## src/rtl/mmio_bus.sv

```systemverilog
// mmio_bus: memory-mapped interconnect from the core data port to
// NUM_SLAVES slaves. Each core access is decoded against per-slave
// base/mask windows and forwarded to one slave. The bus then waits for that
// slave's ready, or for a timeout. Unmapped addresses and requests with
// both enables high are answered with an error. Error responses are counted
// in a saturating 8-bit counter.
//
// Ports:
//   clk, reset_n             clock, asynchronous active-low reset
//   mem_addr/wdata           core access address and write data
//   mem_w_enable/r_enable    core write / read request (exactly one = valid)
//   mem_rdata                registered read data, valid with mem_ready
//   mem_ready                one-cycle completion pulse
//   mem_error                qualifies mem_ready: the access failed
//   s_addr/s_wdata           broadcast address / write data (held between accesses)
//   s_w_enable/s_r_enable    per-slave write / read strobes
//   s_rdata                  packed slave read data, slave 0 in the low word
//   s_ready                  per-slave completion
//   err_count                saturating count of error responses
//   busy                     high whenever the bus is not idle
//
// state  | meaning
// IDLE   | waiting for a core request; decode happens here
// ACCESS | strobe driven to the selected slave, waiting for ready or timeout
// DONE   | one-cycle mem_ready pulse with mem_error/mem_rdata valid

module mmio_bus #(
  parameter int NUM_SLAVES = 4,
  parameter int DATA_W     = 32,
  parameter logic [NUM_SLAVES*32-1:0] BASE =
    {32'h1000_2000, 32'h1000_1000, 32'h1000_0000, 32'h0000_0000},
  parameter logic [NUM_SLAVES*32-1:0] MASK =
    {32'hFFFF_F000, 32'hFFFF_F000, 32'hFFFF_F000, 32'hFFFF_0000},
  parameter int TIMEOUT    = 15
) (
  input  logic                         clk,
  input  logic                         reset_n,
  input  logic [31:0]                  mem_addr,
  input  logic [DATA_W-1:0]            mem_wdata,
  input  logic                         mem_w_enable,
  input  logic                         mem_r_enable,
  output logic [DATA_W-1:0]            mem_rdata,
  output logic                         mem_ready,
  output logic                         mem_error,
  output logic [31:0]                  s_addr,
  output logic [DATA_W-1:0]            s_wdata,
  output logic [NUM_SLAVES-1:0]        s_w_enable,
  output logic [NUM_SLAVES-1:0]        s_r_enable,
  input  logic [NUM_SLAVES*DATA_W-1:0] s_rdata,
  input  logic [NUM_SLAVES-1:0]        s_ready,
  output logic [7:0]                   err_count,
  output logic                         busy
);

  localparam int SEL_W = (NUM_SLAVES > 1) ? $clog2(NUM_SLAVES) : 1;
  localparam int CNT_W = (TIMEOUT > 1) ? $clog2(TIMEOUT) : 1;
  // The wait timer is a down-counter loaded on entry to ACCESS; reaching
  // zero marks the TIMEOUT-th ACCESS cycle.
  localparam logic [CNT_W-1:0] CNT_LOAD = (TIMEOUT > 0) ? CNT_W'(TIMEOUT - 1) : '0;

  typedef enum logic [1:0] {
    IDLE   = 2'd0,
    ACCESS = 2'd1,
    DONE   = 2'd2
  } state_t;

  state_t              state_q, state_d;
  logic [31:0]         addr_q, addr_d;
  logic [DATA_W-1:0]   wdata_q, wdata_d;
  logic                wr_q, wr_d;
  logic [SEL_W-1:0]    sel_q, sel_d;
  logic [CNT_W-1:0]    cnt_q, cnt_d;
  logic [DATA_W-1:0]   rdata_q, rdata_d;
  logic                err_q, err_d;
  logic [7:0]          err_count_q, err_count_d;
  logic                err_evt;

  logic                hit_any;
  logic [SEL_W-1:0]    hit_idx;
  logic                sel_ready;
  logic [DATA_W-1:0]   sel_rdata;
  logic                timeout_hit;
  logic [NUM_SLAVES-1:0] strobe;

  // Address decode; scanning downwards lets the lowest matching index win.
  always_comb begin
    hit_any = 1'b0;
    hit_idx = '0;
    for (int i = NUM_SLAVES - 1; i >= 0; i--) begin
      if ((mem_addr & MASK[i*32 +: 32]) == BASE[i*32 +: 32]) begin
        hit_any = 1'b1;
        hit_idx = SEL_W'(i);
      end
    end
  end

  assign sel_ready   = s_ready[sel_q];
  assign sel_rdata   = s_rdata[sel_q*DATA_W +: DATA_W];
  assign timeout_hit = (TIMEOUT != 0) && (cnt_q == '0);

  always_ff @(posedge clk or negedge reset_n) begin
    if (!reset_n) begin
      state_q     <= IDLE;
      addr_q      <= '0;
      wdata_q     <= '0;
      wr_q        <= 1'b0;
      sel_q       <= '0;
      cnt_q       <= '0;
      rdata_q     <= '0;
      err_q       <= 1'b0;
      err_count_q <= '0;
    end else begin
      state_q     <= state_d;
      addr_q      <= addr_d;
      wdata_q     <= wdata_d;
      wr_q        <= wr_d;
      sel_q       <= sel_d;
      cnt_q       <= cnt_d;
      rdata_q     <= rdata_d;
      err_q       <= err_d;
      err_count_q <= err_count_d;
    end
  end

  always_comb begin
    state_d = state_q;
    addr_d  = addr_q;
    wdata_d = wdata_q;
    wr_d    = wr_q;
    sel_d   = sel_q;
    cnt_d   = cnt_q;
    rdata_d = rdata_q;
    err_d   = err_q;
    err_evt = 1'b0;

    case (state_q)
      IDLE: begin
        if (mem_r_enable && mem_w_enable) begin
          state_d = DONE;
          err_d   = 1'b1;
          rdata_d = '0;
          err_evt = 1'b1;
        end else if (mem_r_enable || mem_w_enable) begin
          if (hit_any) begin
            state_d = ACCESS;
            addr_d  = mem_addr;
            wdata_d = mem_wdata;
            wr_d    = mem_w_enable;
            sel_d   = hit_idx;
            cnt_d   = CNT_LOAD;
            err_d   = 1'b0;
          end else begin
            state_d = DONE;
            err_d   = 1'b1;
            rdata_d = '0;
            err_evt = 1'b1;
          end
        end
      end

      ACCESS: begin
        // A ready arriving in the timeout cycle still completes normally.
        if (sel_ready) begin
          state_d = DONE;
          err_d   = 1'b0;
          rdata_d = wr_q ? '0 : sel_rdata;
        end else if (timeout_hit) begin
          state_d = DONE;
          err_d   = 1'b1;
          rdata_d = '0;
          err_evt = 1'b1;
        end else begin
          cnt_d = cnt_q - 1'b1;
        end
      end

      DONE: begin
        state_d = IDLE;
      end

      default: begin
        state_d = IDLE;
      end
    endcase
  end

  assign err_count_d = (err_evt && (err_count_q != 8'hFF)) ? err_count_q + 8'd1 : err_count_q;

  // Strobes decode straight from registers so reset removes them at once.
  assign strobe     = (state_q == ACCESS) ? (NUM_SLAVES'(1) << sel_q) : '0;
  assign s_r_enable = wr_q ? '0 : strobe;
  assign s_w_enable = wr_q ? strobe : '0;

  assign s_addr    = addr_q;
  assign s_wdata   = wdata_q;
  assign mem_ready = (state_q == DONE);
  assign mem_error = (state_q == DONE) && err_q;
  assign mem_rdata = rdata_q;
  assign err_count = err_count_q;
  assign busy      = (state_q != IDLE);

endmodule
```

## config.mk

```make
export PLATFORM = ihp-sg13g2
export DESIGN_NAME = mmio_bus
export DESIGN_NICKNAME = d
export VERILOG_FILES = /design/src/rtl/mmio_bus.sv
export SDC_FILE = /design/constraint.sdc
export NUM_CORES = 1
export LEC_CHECK = 0
export ABC_AREA = 1
export BUFFER_PORTS_ARGS = -buffer_cell sg13g2_buf_2
export CORE_MARGIN = 20
export CORE_UTILIZATION = 43
export CTS_BUF_LIST = sg13g2_buf_16
export CTS_CLUSTER_DIAMETER = 60
export DETAILED_ROUTE_END_ITERATION = 10
export MAX_ROUTING_LAYER = Metal4
export PLACE_DENSITY = 0.86
export SYNTH_ARGS = -nofsm -noshare
export SYNTH_HDL_FRONTEND = slang
export SYNTH_SLANG_ARGS = --single-unit
```

## constraint.sdc

```tcl
create_clock -name clk -period 1.07 [get_ports clk]
set_input_delay 0.214 -clock clk [delete_from_list [all_inputs] [get_ports clk]]
set_output_delay 0.214 -clock clk [all_outputs]
set_load 0.02 [all_outputs]
```

==> reports/results.ini, run 1 <==
[worst_hold_path]
hold_path_class = input port to flip-flop

[clock_tree]
clkLatencyLatePin_ns = 0.29
path_clk_slew_ns = 0.02
tritoncts_clock_tree = built
cts_inserted_buffers = 49
cts.htree.levels = 5
post_cts_hold_buffer_count = 0
clock_sinks = 114
cts.root.buffer_cell = sg13g2_buf_16
cts-root-to-sink-buffers = 3

[finish]
p_r_area_growth_vs_syn_pct = 75.33
final_design_area_no_fill_um2 = 18270
ratio_of_cells_with_drive_above_1_in_the_final_layout = 0.5775
seq_area_um2 = 5597
antenna-diode-count = 0
nNetsFinal = 1310
multi_input_comb_area_um2 = 4318
fillers = 876

[route]
ant_nets = 0
num_vias = 6197
drt-vias-per-instance = 5.523
number_of_drc_markers_after_the_initial_detailed_route_iteration = 312
route.final.wire_length_mm = 33.24
drt-pass1-iter-count = 5
wl_per_cell_um = 29.62
route.detailed.drc = 0

[sta]
setup_violations = 120
finalWorstPathRequiredPeriod_ns = 1.229
report.final.hold_viol_count = 0
timing.slew.headroom = 0.9032
slew_violations = 0
tightest_slew_ns = 0.2428
grt_setup_unrepaired = true
pins_over_their_fanout_limit = 1
final.period_utilization = 1.148
fin_ws_ns = -0.1589
fin_skew_ns = 0.007476
worst_hold_slack_ns = 0.09943
fmaxAchievable_ghz = 0.8138
final.setup.tns_ns = -8.525

[global_routing]
antenna_found_initial = 0
grt_first_pass_wirelength_mm = 47.02
grt_pass1_vias = 6358
grt-ovfl-total = 0
grt_max_degree = 17
grt_use_total = 0.1512

[critical_path]
criticalPathCategory = flip-flop to flip-flop
timing.critical_path.fanout_max = 6
timing.critical_path.cells = nor2_2, buf_1, nand2_1, o21ai_1, nor2_2, nor2_2, buf_2, nor3_2, nand2_2, buf_1, o21ai_1
cp_data_arrival_time_ns = 1.37
crit_path_end_kind = flip-flop
crit_required_ns = 1.21
timing.critical_path.from_type = flip-flop
critPathMaxStageDelay_ns = 0.22
timing.critical_path.slowest_stage_cell = sg13g2_dfrbpq_2
cp_common_cell = sg13g2_nor2_2

[floorplanning]
die_area_um2 = 38290
die_w_um = 195.7
chipHeight_um = 195.7
rows = 40
top_level_ports = 315
starting_density = 0.4445
nWellTaps = 0
floorplan.core_area_um2 = 23440

[yosys]
syn_area_per_cell_um2 = 16.78
ys_top_cells_by_count = sg13g2_dfrbpq_1 (114), sg13g2_nand2_1 (90), sg13g2_inv_1 (68)
synth_top_flop_cell = sg13g2_dfrbpq_1
synth_most_common_cell = sg13g2_dfrbpq_1
synth-warning-count = 1
muxShareOfSynthArea = 0
synth_top_cells_by_area = sg13g2_dfrbpq_1 (54%), sg13g2_a22oi_1 (6.7%), sg13g2_nand2_1 (6.3%)
synth.largest_area_cell = sg13g2_dfrbpq_1
synthCells = 621
synth-simple-area-share = 0.2137
synth_top_area_share = 0.5361
synth.cell_area_um2 = 10420
synth_comb_area_leader = simple AND/OR/NAND/NOR gates
compound_gate_fraction_of_synth_area = 0.1508
synth.lib_cells_used.distinct = 26
sequential_fraction_of_the_synthesis_area = 0.5361
number_of_synthesized_register_bits = 114
synth_xor_xnor_area_share = 0.008360
synthesis.nets = 821

[run_status]
violations_in_the_final_reports = max-fanout violations, negative setup slack
status = finished, violations left

[pwr]
p_leak_nw = 547.5
finalPower_mw = 17.64
worst_ir_drop_vdd_uv = 56620
power_per_cell_area_nw_per_um2 = 965.4

[place]
dpl_worst_slack_ns = -0.3100
gpl.final_weighted_congestion = 0.8167
buffer_ports.inserted = 314
dpl-instance-area_um2 = 14280
place_hpwl_mm = 24.09

[flow_run]
maxCapViolCount = 0

kinds of logic (layout without fill, tap and decap cells):
logic type                count (synthesis)  count (layout)
buffers and inverters                   107             608
xor gates and xnor gates                  6               6
DFF                                     114             114
AOI/OAI and AO/OA                       160             160
and+or+nand+nor                         234             234
registers in the layout, indices dropped and copies added (netlist names):
| register | count |
|---|---|
| cnt_q | 4 |
| err_count | 8 |
| err_q | 1 |
| mem_rdata | 32 |
| s_addr | 32 |
| s_wdata | 32 |
| sel_q | 2 |
| state_q | 2 |
| wr_q | 1 |
through the flow:
stage               cells  utilization
floorplan             621            -
global placement     1029       0.6091
detailed placement   1029       0.6091
CTS                  1108       0.7471
global route         1122       0.7793
finish               1122       0.7793
routing by layer:
metal   global-route usage  vias to the layer above  wire (um)
Metal1                   -                     3151          -
Metal2              0.2776                     2865      17890
Metal3              0.1704                      181      14440
Metal4                   0                        0        916
Metal5                   -                        -          0
placed cells by master (no fill, tap or decap), drive strengths merged:
master	count
a21oi	37
a22oi	64
and3	1
buf	524
dfrbpq	114
inv	84
nand2	128
nand2b	34
nand3	9
nand4	7
nor2	24
nor2b	19
nor3	11
o21ai	59
or2	1
xnor2	3
xor2	3
where the power goes:
part           internal [mW]  switching [mW]
Combinational           1.35            1.27
Sequential              6.10          0.0920
Clock                   6.66            2.16
timing repair:
action,CTS,global route
endpoints found under the setup margin,87,125
cloned,0,0
resized for setup,110,83
pin swaps,19,26
setup buffers,16,15
worst paths after layout:
kind | startpoint | to | slack [ns] | cells past startpoint
worst min register to register | s_addr[21] | s_addr[21] | 0.27 | 1
min in group asynchronous | reset_n | s_addr[13] | 0.29 | 2
worst max-delay path | sel_q[0] | cnt_q[2] | -0.16 | 11
worst max register to register | sel_q[0] | cnt_q[2] | -0.16 | 11
max in group asynchronous | reset_n | mem_rdata[1] | 0.47 | 3
worst min-delay path | mem_addr[8] | s_addr[8] | 0.1 | 3
area by class of cell:
class | instances | area share
clock buffer | 49 | 0.1217
clock inverter | 14 | 0.004171
inverter | 70 | 0.02314
multi-input combinational | 400 | 0.2364
sequential | 114 | 0.3064
timing repair buffer | 475 | 0.3083
worst max-delay path: cells and delay by family, from the launching register on:
kind                   cells  cell delay, ns
DFF                        1            0.22
and+or+nand+nor            6            0.46
AOI/OAI and AO/OA          2            0.17
buffers and inverters      3            0.24
Note: power is estimated with default switching activity, not from simulation.
==> inputs of run 2 (changes only) <==
- ABC_AREA: 1 -> default
==> run 2 against run 1 <==
Effect of this change: largest power group unchanged; clock skew rose by 0.00091 ns; final cell count fell by 16%; utilization fell by 5.3 points; largest cell class is now registers; the run still ends with max-fanout violations, negative setup slack unresolved.
==> reports/results.ini, run 2 <==
[run_status]
status = finished, violations left
violations_in_the_final_reports = max-fanout violations, negative setup slack

[worst_hold_path]
hold_path_class = input port to flip-flop
hold_start = mem_addr[0]

[critical_path]
reg2reg_depth = 6
regToRegStartpoint = sel_q[0]
internal_reg_to_reg_setup_slack_ns = -0.16
endpoint = s_w_enable[0]
timing.critical_path.from_type = flip-flop
crit_required_ns = 0.86
crit_path_end_kind = output pin
reg2reg_to = mem_rdata[13]
timing.critical_path.fanout_max = 4
criticalPathCategory = flip-flop to output pin
cp_data_arrival_time_ns = 1.01
launch_point_of_the_worst_path = state_q[1]

[finish]
instances_no_fill = 943
seq_area_um2 = 5594
nNetsFinal = 1131
multi_input_comb_area_um2 = 4102
final_design_area_no_fill_um2 = 16910
mostFrequentLayoutCell = sg13g2_buf_2
antenna-diode-count = 0
ratio_of_cells_with_drive_above_1_in_the_final_layout = 0.4867
mostFrequentLayoutCells = sg13g2_buf_2 (334), sg13g2_dfrbpq_1 (109), sg13g2_buf_1 (78)
fillers = 938
p_r_area_growth_vs_syn_pct = 64.54

[route]
num_vias = 5298
route.final.wire_length_mm = 30.98
wl_per_cell_um = 32.85
number_of_drc_markers_after_the_initial_detailed_route_iteration = 248
route.detailed.drc = 0
drt-vias-per-instance = 5.618
drt-pass1-iter-count = 4
ant_nets = 0

[place]
dpl-instance-area_um2 = 13850
gpl.final_weighted_congestion = 0.8102
place_hpwl_mm = 23.40
placed_cells_incl_taps = 856
dpl_worst_slack_ns = -0.3515
buffer_ports.inserted = 314

[yosys]
synth_top_cells_by_area = sg13g2_dfrbpq_1 (54%), sg13g2_mux4_1 (12%), sg13g2_mux2_1 (9.9%)
synth.cell_area_um2 = 10280
sequential_fraction_of_the_synthesis_area = 0.5433
synthCells = 459
synth_top_flop_cell = sg13g2_dfrbpq_1
synth_top_area_share = 0.5433
ys_top_cells_by_count = sg13g2_dfrbpq_1 (114), sg13g2_mux2_1 (56), sg13g2_nand2_1 (46)
number_of_synthesized_register_bits = 114
synthesis.nets = 659
syn_area_per_cell_um2 = 22.39
synth_most_common_cell = sg13g2_dfrbpq_1
synth.lib_cells_used.distinct = 33
synth.largest_area_cell = sg13g2_dfrbpq_1
synth-warning-count = 1

[global_routing]
grt_use_total = 0.1472
global_route.peak_usage_layer = Metal2
grt_pass1_vias = 5621
global_route.usage.metal4 = 0.006978
grt-ovfl-total = 0
use_metal2 = 0.2759
grt_first_pass_wirelength_mm = 44.80
grt_max_degree = 17
global_route.usage.metal3 = 0.1561
antenna_found_initial = 0

[pwr]
power_switching_share = 0.2085
power.share.combinational = 0.161
power.internal_mw = 14.68
clkPwrFrac = 0.477
finalPower_mw = 18.55
power.switching_mw = 3.867
p_leak_nw = 592.5
sequentialPowerShare = 0.362
worst_ir_drop_vdd_uv = 13370
power_per_cell_area_nw_per_um2 = 1097

[sta]
timing.slew.headroom = 0.8455
final.period_utilization = 1.146
fin_ws_ns = -0.1561
worst_hold_slack_ns = 0.1224
setup_violations = 118
finalWorstPathRequiredPeriod_ns = 1.226
pins_over_their_fanout_limit = 1
report.final.hold_viol_count = 0
tightest_slew_ns = 0.3875
fmaxAchievable_ghz = 0.8156
fin_skew_ns = 0.008390
slew_violations = 0
grt_setup_unrepaired = true

[clock_tree]
post_cts_hold_buffer_count = 0
cts.root.buffer_cell = sg13g2_buf_16
cts.htree.levels = 5
clock_sinks = 114
clkLatencyLatePin_ns = 0.28
tritoncts_clock_tree = built
cts-root-to-sink-buffers = 3
path_clk_slew_ns = 0.02
cts_inserted_buffers = 49

[floorplanning]
chipHeight_um = 194.6
die_w_um = 194.6
nWellTaps = 0
starting_density = 0.4412
floorplan.core_area_um2 = 23300
top_level_ports = 315
rows = 40
die_area_um2 = 37870

[flow_run]
maxCapViolCount = 0

run 2: cell count changes after synthesis, sizes merged, moves of 5 or more:
cell	previous run	this run
nor2	24	15
o21ai	59	40
nand2b	34	4
mux4	0	33
a21oi	37	11
a22oi	64	2
nand2	128	46
a21o	0	5
mux2	0	56
inv	70	41
nand4	7	2
buf	37	31
nor4	0	7
run 2: cell families after synthesis:
group,count (synthesis),share of synthesized area
xor gates and xnor gates,3,0.004237
AOI/OAI and AO/OA,62,0.05948
DFF,114,0.5433
and+or+nand+nor,119,0.1034
buffers and inverters,72,0.06831
muxes,89,0.2212
run 2: critical path, stage by stage, from the launching register on:
cell,delay (ns)
sg13g2_dfrbpq_2,0.17
sg13g2_nand2b_2,0.11
sg13g2_buf_8,0.09
sg13g2_or2_2,0.15
sg13g2_nor3_2,0.08
sg13g2_buf_2,0.12
run 2: cell type report:
cell class	count	area share
clock inverters	14	0.004506
multi-input cells	273	0.2426
repair buffers	452	0.2771
flip-flops and latches	114	0.3308
inverters	41	0.01363
clock buffers	49	0.1314
run 2: power groups by stage:
stage          logic (mW)  clock network, mW  registers (mW)
4_1_cts              2.88               8.87            6.72
3_3_place_gp         2.43                  0            6.74
2_1_floorplan        1.02                  0            7.01
6_report             2.99               8.84            6.72
3_5_place_dp         2.50                  0            6.75
5_1_grt              3.18               9.13            6.76
run 2: how the worst min path moves through the flow:
| stage | depth (start not counted) | slack [ns] | end |
|---|---|---|---|
| 6_report | 2 | 0.12 | s_addr[0] |
| 5_1_grt | 2 | 0.09 | s_wdata[0] |
| 4_1_cts | 2 | 0.09 | s_addr[0] |
| 3_5_place_dp | 1 | 0.27 | s_addr[18] |
| 3_3_place_gp | 1 | 0.27 | s_addr[26] |
| 2_1_floorplan | 2 | 0.30 | cnt_q[3] |
run 2: through the flow:
stage	TNS [ns]	utilization
final	-10.89	0.7259
after floorplan	-15.71	-
after global placement	-31.62	0.5941
after detailed placement	-34.16	0.5944
after CTS	-9.177	0.7220
after global routing	-18.81	0.7259
run 2: routing by layer:
metal / vias to the layer above / wire [um]
Metal5: - / 0
Metal4: 0 / 1077
Metal3: 129 / 12840
Metal2: 2471 / 17060
Metal1: 2698 / -
run 2: repair_timing:
action / CTS / global route
pin swaps: 16 / 15
setup buffers: 26 / 9
setup endpoints to repair: 116 / 125
resized for setup: 57 / 15
==> inputs of run 3 (changes only) <==
- SKIP_CTS_REPAIR_TIMING: default -> 1
==> run 3 against run 2 <==
Effect of this change: the flow still finishes with violations (max-fanout violations, negative setup slack); sequential cell count unchanged; routed wire length is 0.67% lower; worst setup slack worse by 0.039 ns; count of clock-buffer cells in the layout unchanged; clock skew fell by 0.0018 ns; critical endpoint unchanged; largest power group unchanged; highest routed layer unchanged.
==> reports/results.ini, run 3 (synthesis gave the netlist of run 2 again) <==
[sta]
timing.slew.headroom = 0.8450
pins_over_their_fanout_limit = 1
fmaxAchievable_ghz = 0.7905
fin_skew_ns = 0.006616
tightest_slew_ns = 0.3887
final.setup.tns_ns = -10.24
worst_hold_slack_ns = 0.1200
slew_violations = 0
setup_violations = 116
report.final.hold_viol_count = 0
final.period_utilization = 1.182
grt_setup_unrepaired = true
finalWorstPathRequiredPeriod_ns = 1.265
fin_ws_ns = -0.1951

[pwr]
power_per_cell_area_nw_per_um2 = 1088
worst_ir_drop_vdd_uv = 14300
finalPower_mw = 18.40
p_leak_nw = 591.2

[global_routing]
grt_max_degree = 17
grt_pass1_vias = 5407
grt-ovfl-total = 0
grt_use_total = 0.1403
antenna_found_initial = 0
grt_first_pass_wirelength_mm = 42.72

[floorplanning]
chipHeight_um = 194.6
rows = 40
starting_density = 0.4412
die_area_um2 = 37870
top_level_ports = 315
nWellTaps = 0
floorplan.core_area_um2 = 23300
die_w_um = 194.6

[finish]
seq_area_um2 = 5594
ratio_of_cells_with_drive_above_1_in_the_final_layout = 0.4904
p_r_area_growth_vs_syn_pct = 64.52
mostFrequentLayoutCells = sg13g2_buf_2 (331), sg13g2_dfrbpq_1 (109), sg13g2_buf_1 (77)
fillers = 951
fin_util = 0.7259
multi_input_comb_area_um2 = 4124
antenna-diode-count = 0
mostFrequentLayoutCell = sg13g2_buf_2
nNetsFinal = 1124

[clock_tree]
cts-root-to-sink-buffers = 3
cts.root.buffer_cell = sg13g2_buf_16
cts.htree.levels = 5
clkLatencyLatePin_ns = 0.28
clock_sinks = 114
path_clk_slew_ns = 0.02
tritoncts_clock_tree = built
cts_inserted_buffers = 49

[worst_hold_path]
timing.hold.worst_endpoint = s_addr[0]
hold_path_class = input port to flip-flop
hold_start = mem_addr[0]
min_delay_path_depth = 2

[place]
gpl.final_weighted_congestion = 0.8102
place_hpwl_mm = 23.40
dpl_worst_slack_ns = -0.3515
buffer_ports.inserted = 314

[route]
highest_layer = Metal4
num_vias = 5266
drt-vias-per-instance = 5.626
wl_per_cell_um = 32.88
ant_nets = 0
drt-pass1-iter-count = 4
wirelength_metal2_mm = 17.04
metal3WireLength_mm = 12.66
dr_wl_metal4_mm = 1.071
route.final.wire_length_mm = 30.78
number_of_drc_markers_after_the_initial_detailed_route_iteration = 232
route.detailed.drc = 0

[run_status]
status = finished, violations left
violations_in_the_final_reports = max-fanout violations, negative setup slack

[critical_path]
regToRegStartpoint = sel_q[0]
internal_reg_to_reg_setup_slack_ns = -0.16
criticalPathCategory = flip-flop to output pin
launch_point_of_the_worst_path = state_q[1]
cp_data_arrival_time_ns = 1.05
reg2reg_depth = 6
reg2reg_to = mem_rdata[13]
timing.critical_path.from_type = flip-flop
timing.critical_path.fanout_max = 5
crit_required_ns = 0.86
crit_path_end_kind = output pin

[flow_run]
maxCapViolCount = 0

-- run 3: cell types whose count changed in the layout (fill, tap and decap cells not counted), moves of 3 or more --
cell	change
sg13g2_buf_16	+4
sg13g2_buf_2	-3
sg13g2_buf_8	-7
sg13g2_nor2b_1	-7
sg13g2_nor2b_2	+7
-- run 3: final cells by class --
cell class,instances,area share
Clock inverter,14,0.004506
Inverter,41,0.01330
Timing Repair Buffer,445,0.2761
Sequential cell,114,0.3308
Clock buffer,49,0.1314
Multi-Input combinational cell,273,0.2439
-- run 3: layer usage --
| metal | vias up | global-route usage |
|---|---|---|
| Metal1 | 2687 | - |
| Metal2 | 2440 | 0.2606 |
| Metal3 | 139 | 0.1526 |
| Metal4 | 0 | 0.004071 |
| Metal5 | - | - |
-- run 3: how the worst max path moves through the flow --
stage / slack [ns] / endpoint / cells after the start
2_1_floorplan: -0.22 / s_addr[10] / 7
5_1_grt: -0.26 / s_w_enable[0] / 5
3_5_place_dp: -0.35 / mem_rdata[6] / 9
4_1_cts: -0.34 / s_r_enable[1] / 5
3_3_place_gp: -0.31 / s_addr[25] / 8
6_report: -0.20 / s_w_enable[0] / 5
-- run 3: through the flow --
step	area, um2	cells
2_1_floorplan	10350	459
3_3_place_gp	13840	855
3_5_place_dp	13850	856
4_1_cts	16150	919
5_1_grt	16910	936
6_report	16910	936
-- run 3: power by group --
part	switching, mW	total (mW)	internal (mW)
Sequential	0.196	6.72	6.53
Clock	2.20	8.86	6.66
Combinational	1.43	2.82	1.39
Total	3.83	18.4	14.6
-- run 3: critical path, stage by stage (launching register included) --
cell and delay, ns:
sg13g2_dfrbpq_2 0.18, sg13g2_nand2b_2 0.13, sg13g2_buf_8 0.10, sg13g2_or2_2 0.16, sg13g2_nor3_2 0.08, sg13g2_buf_2 0.12
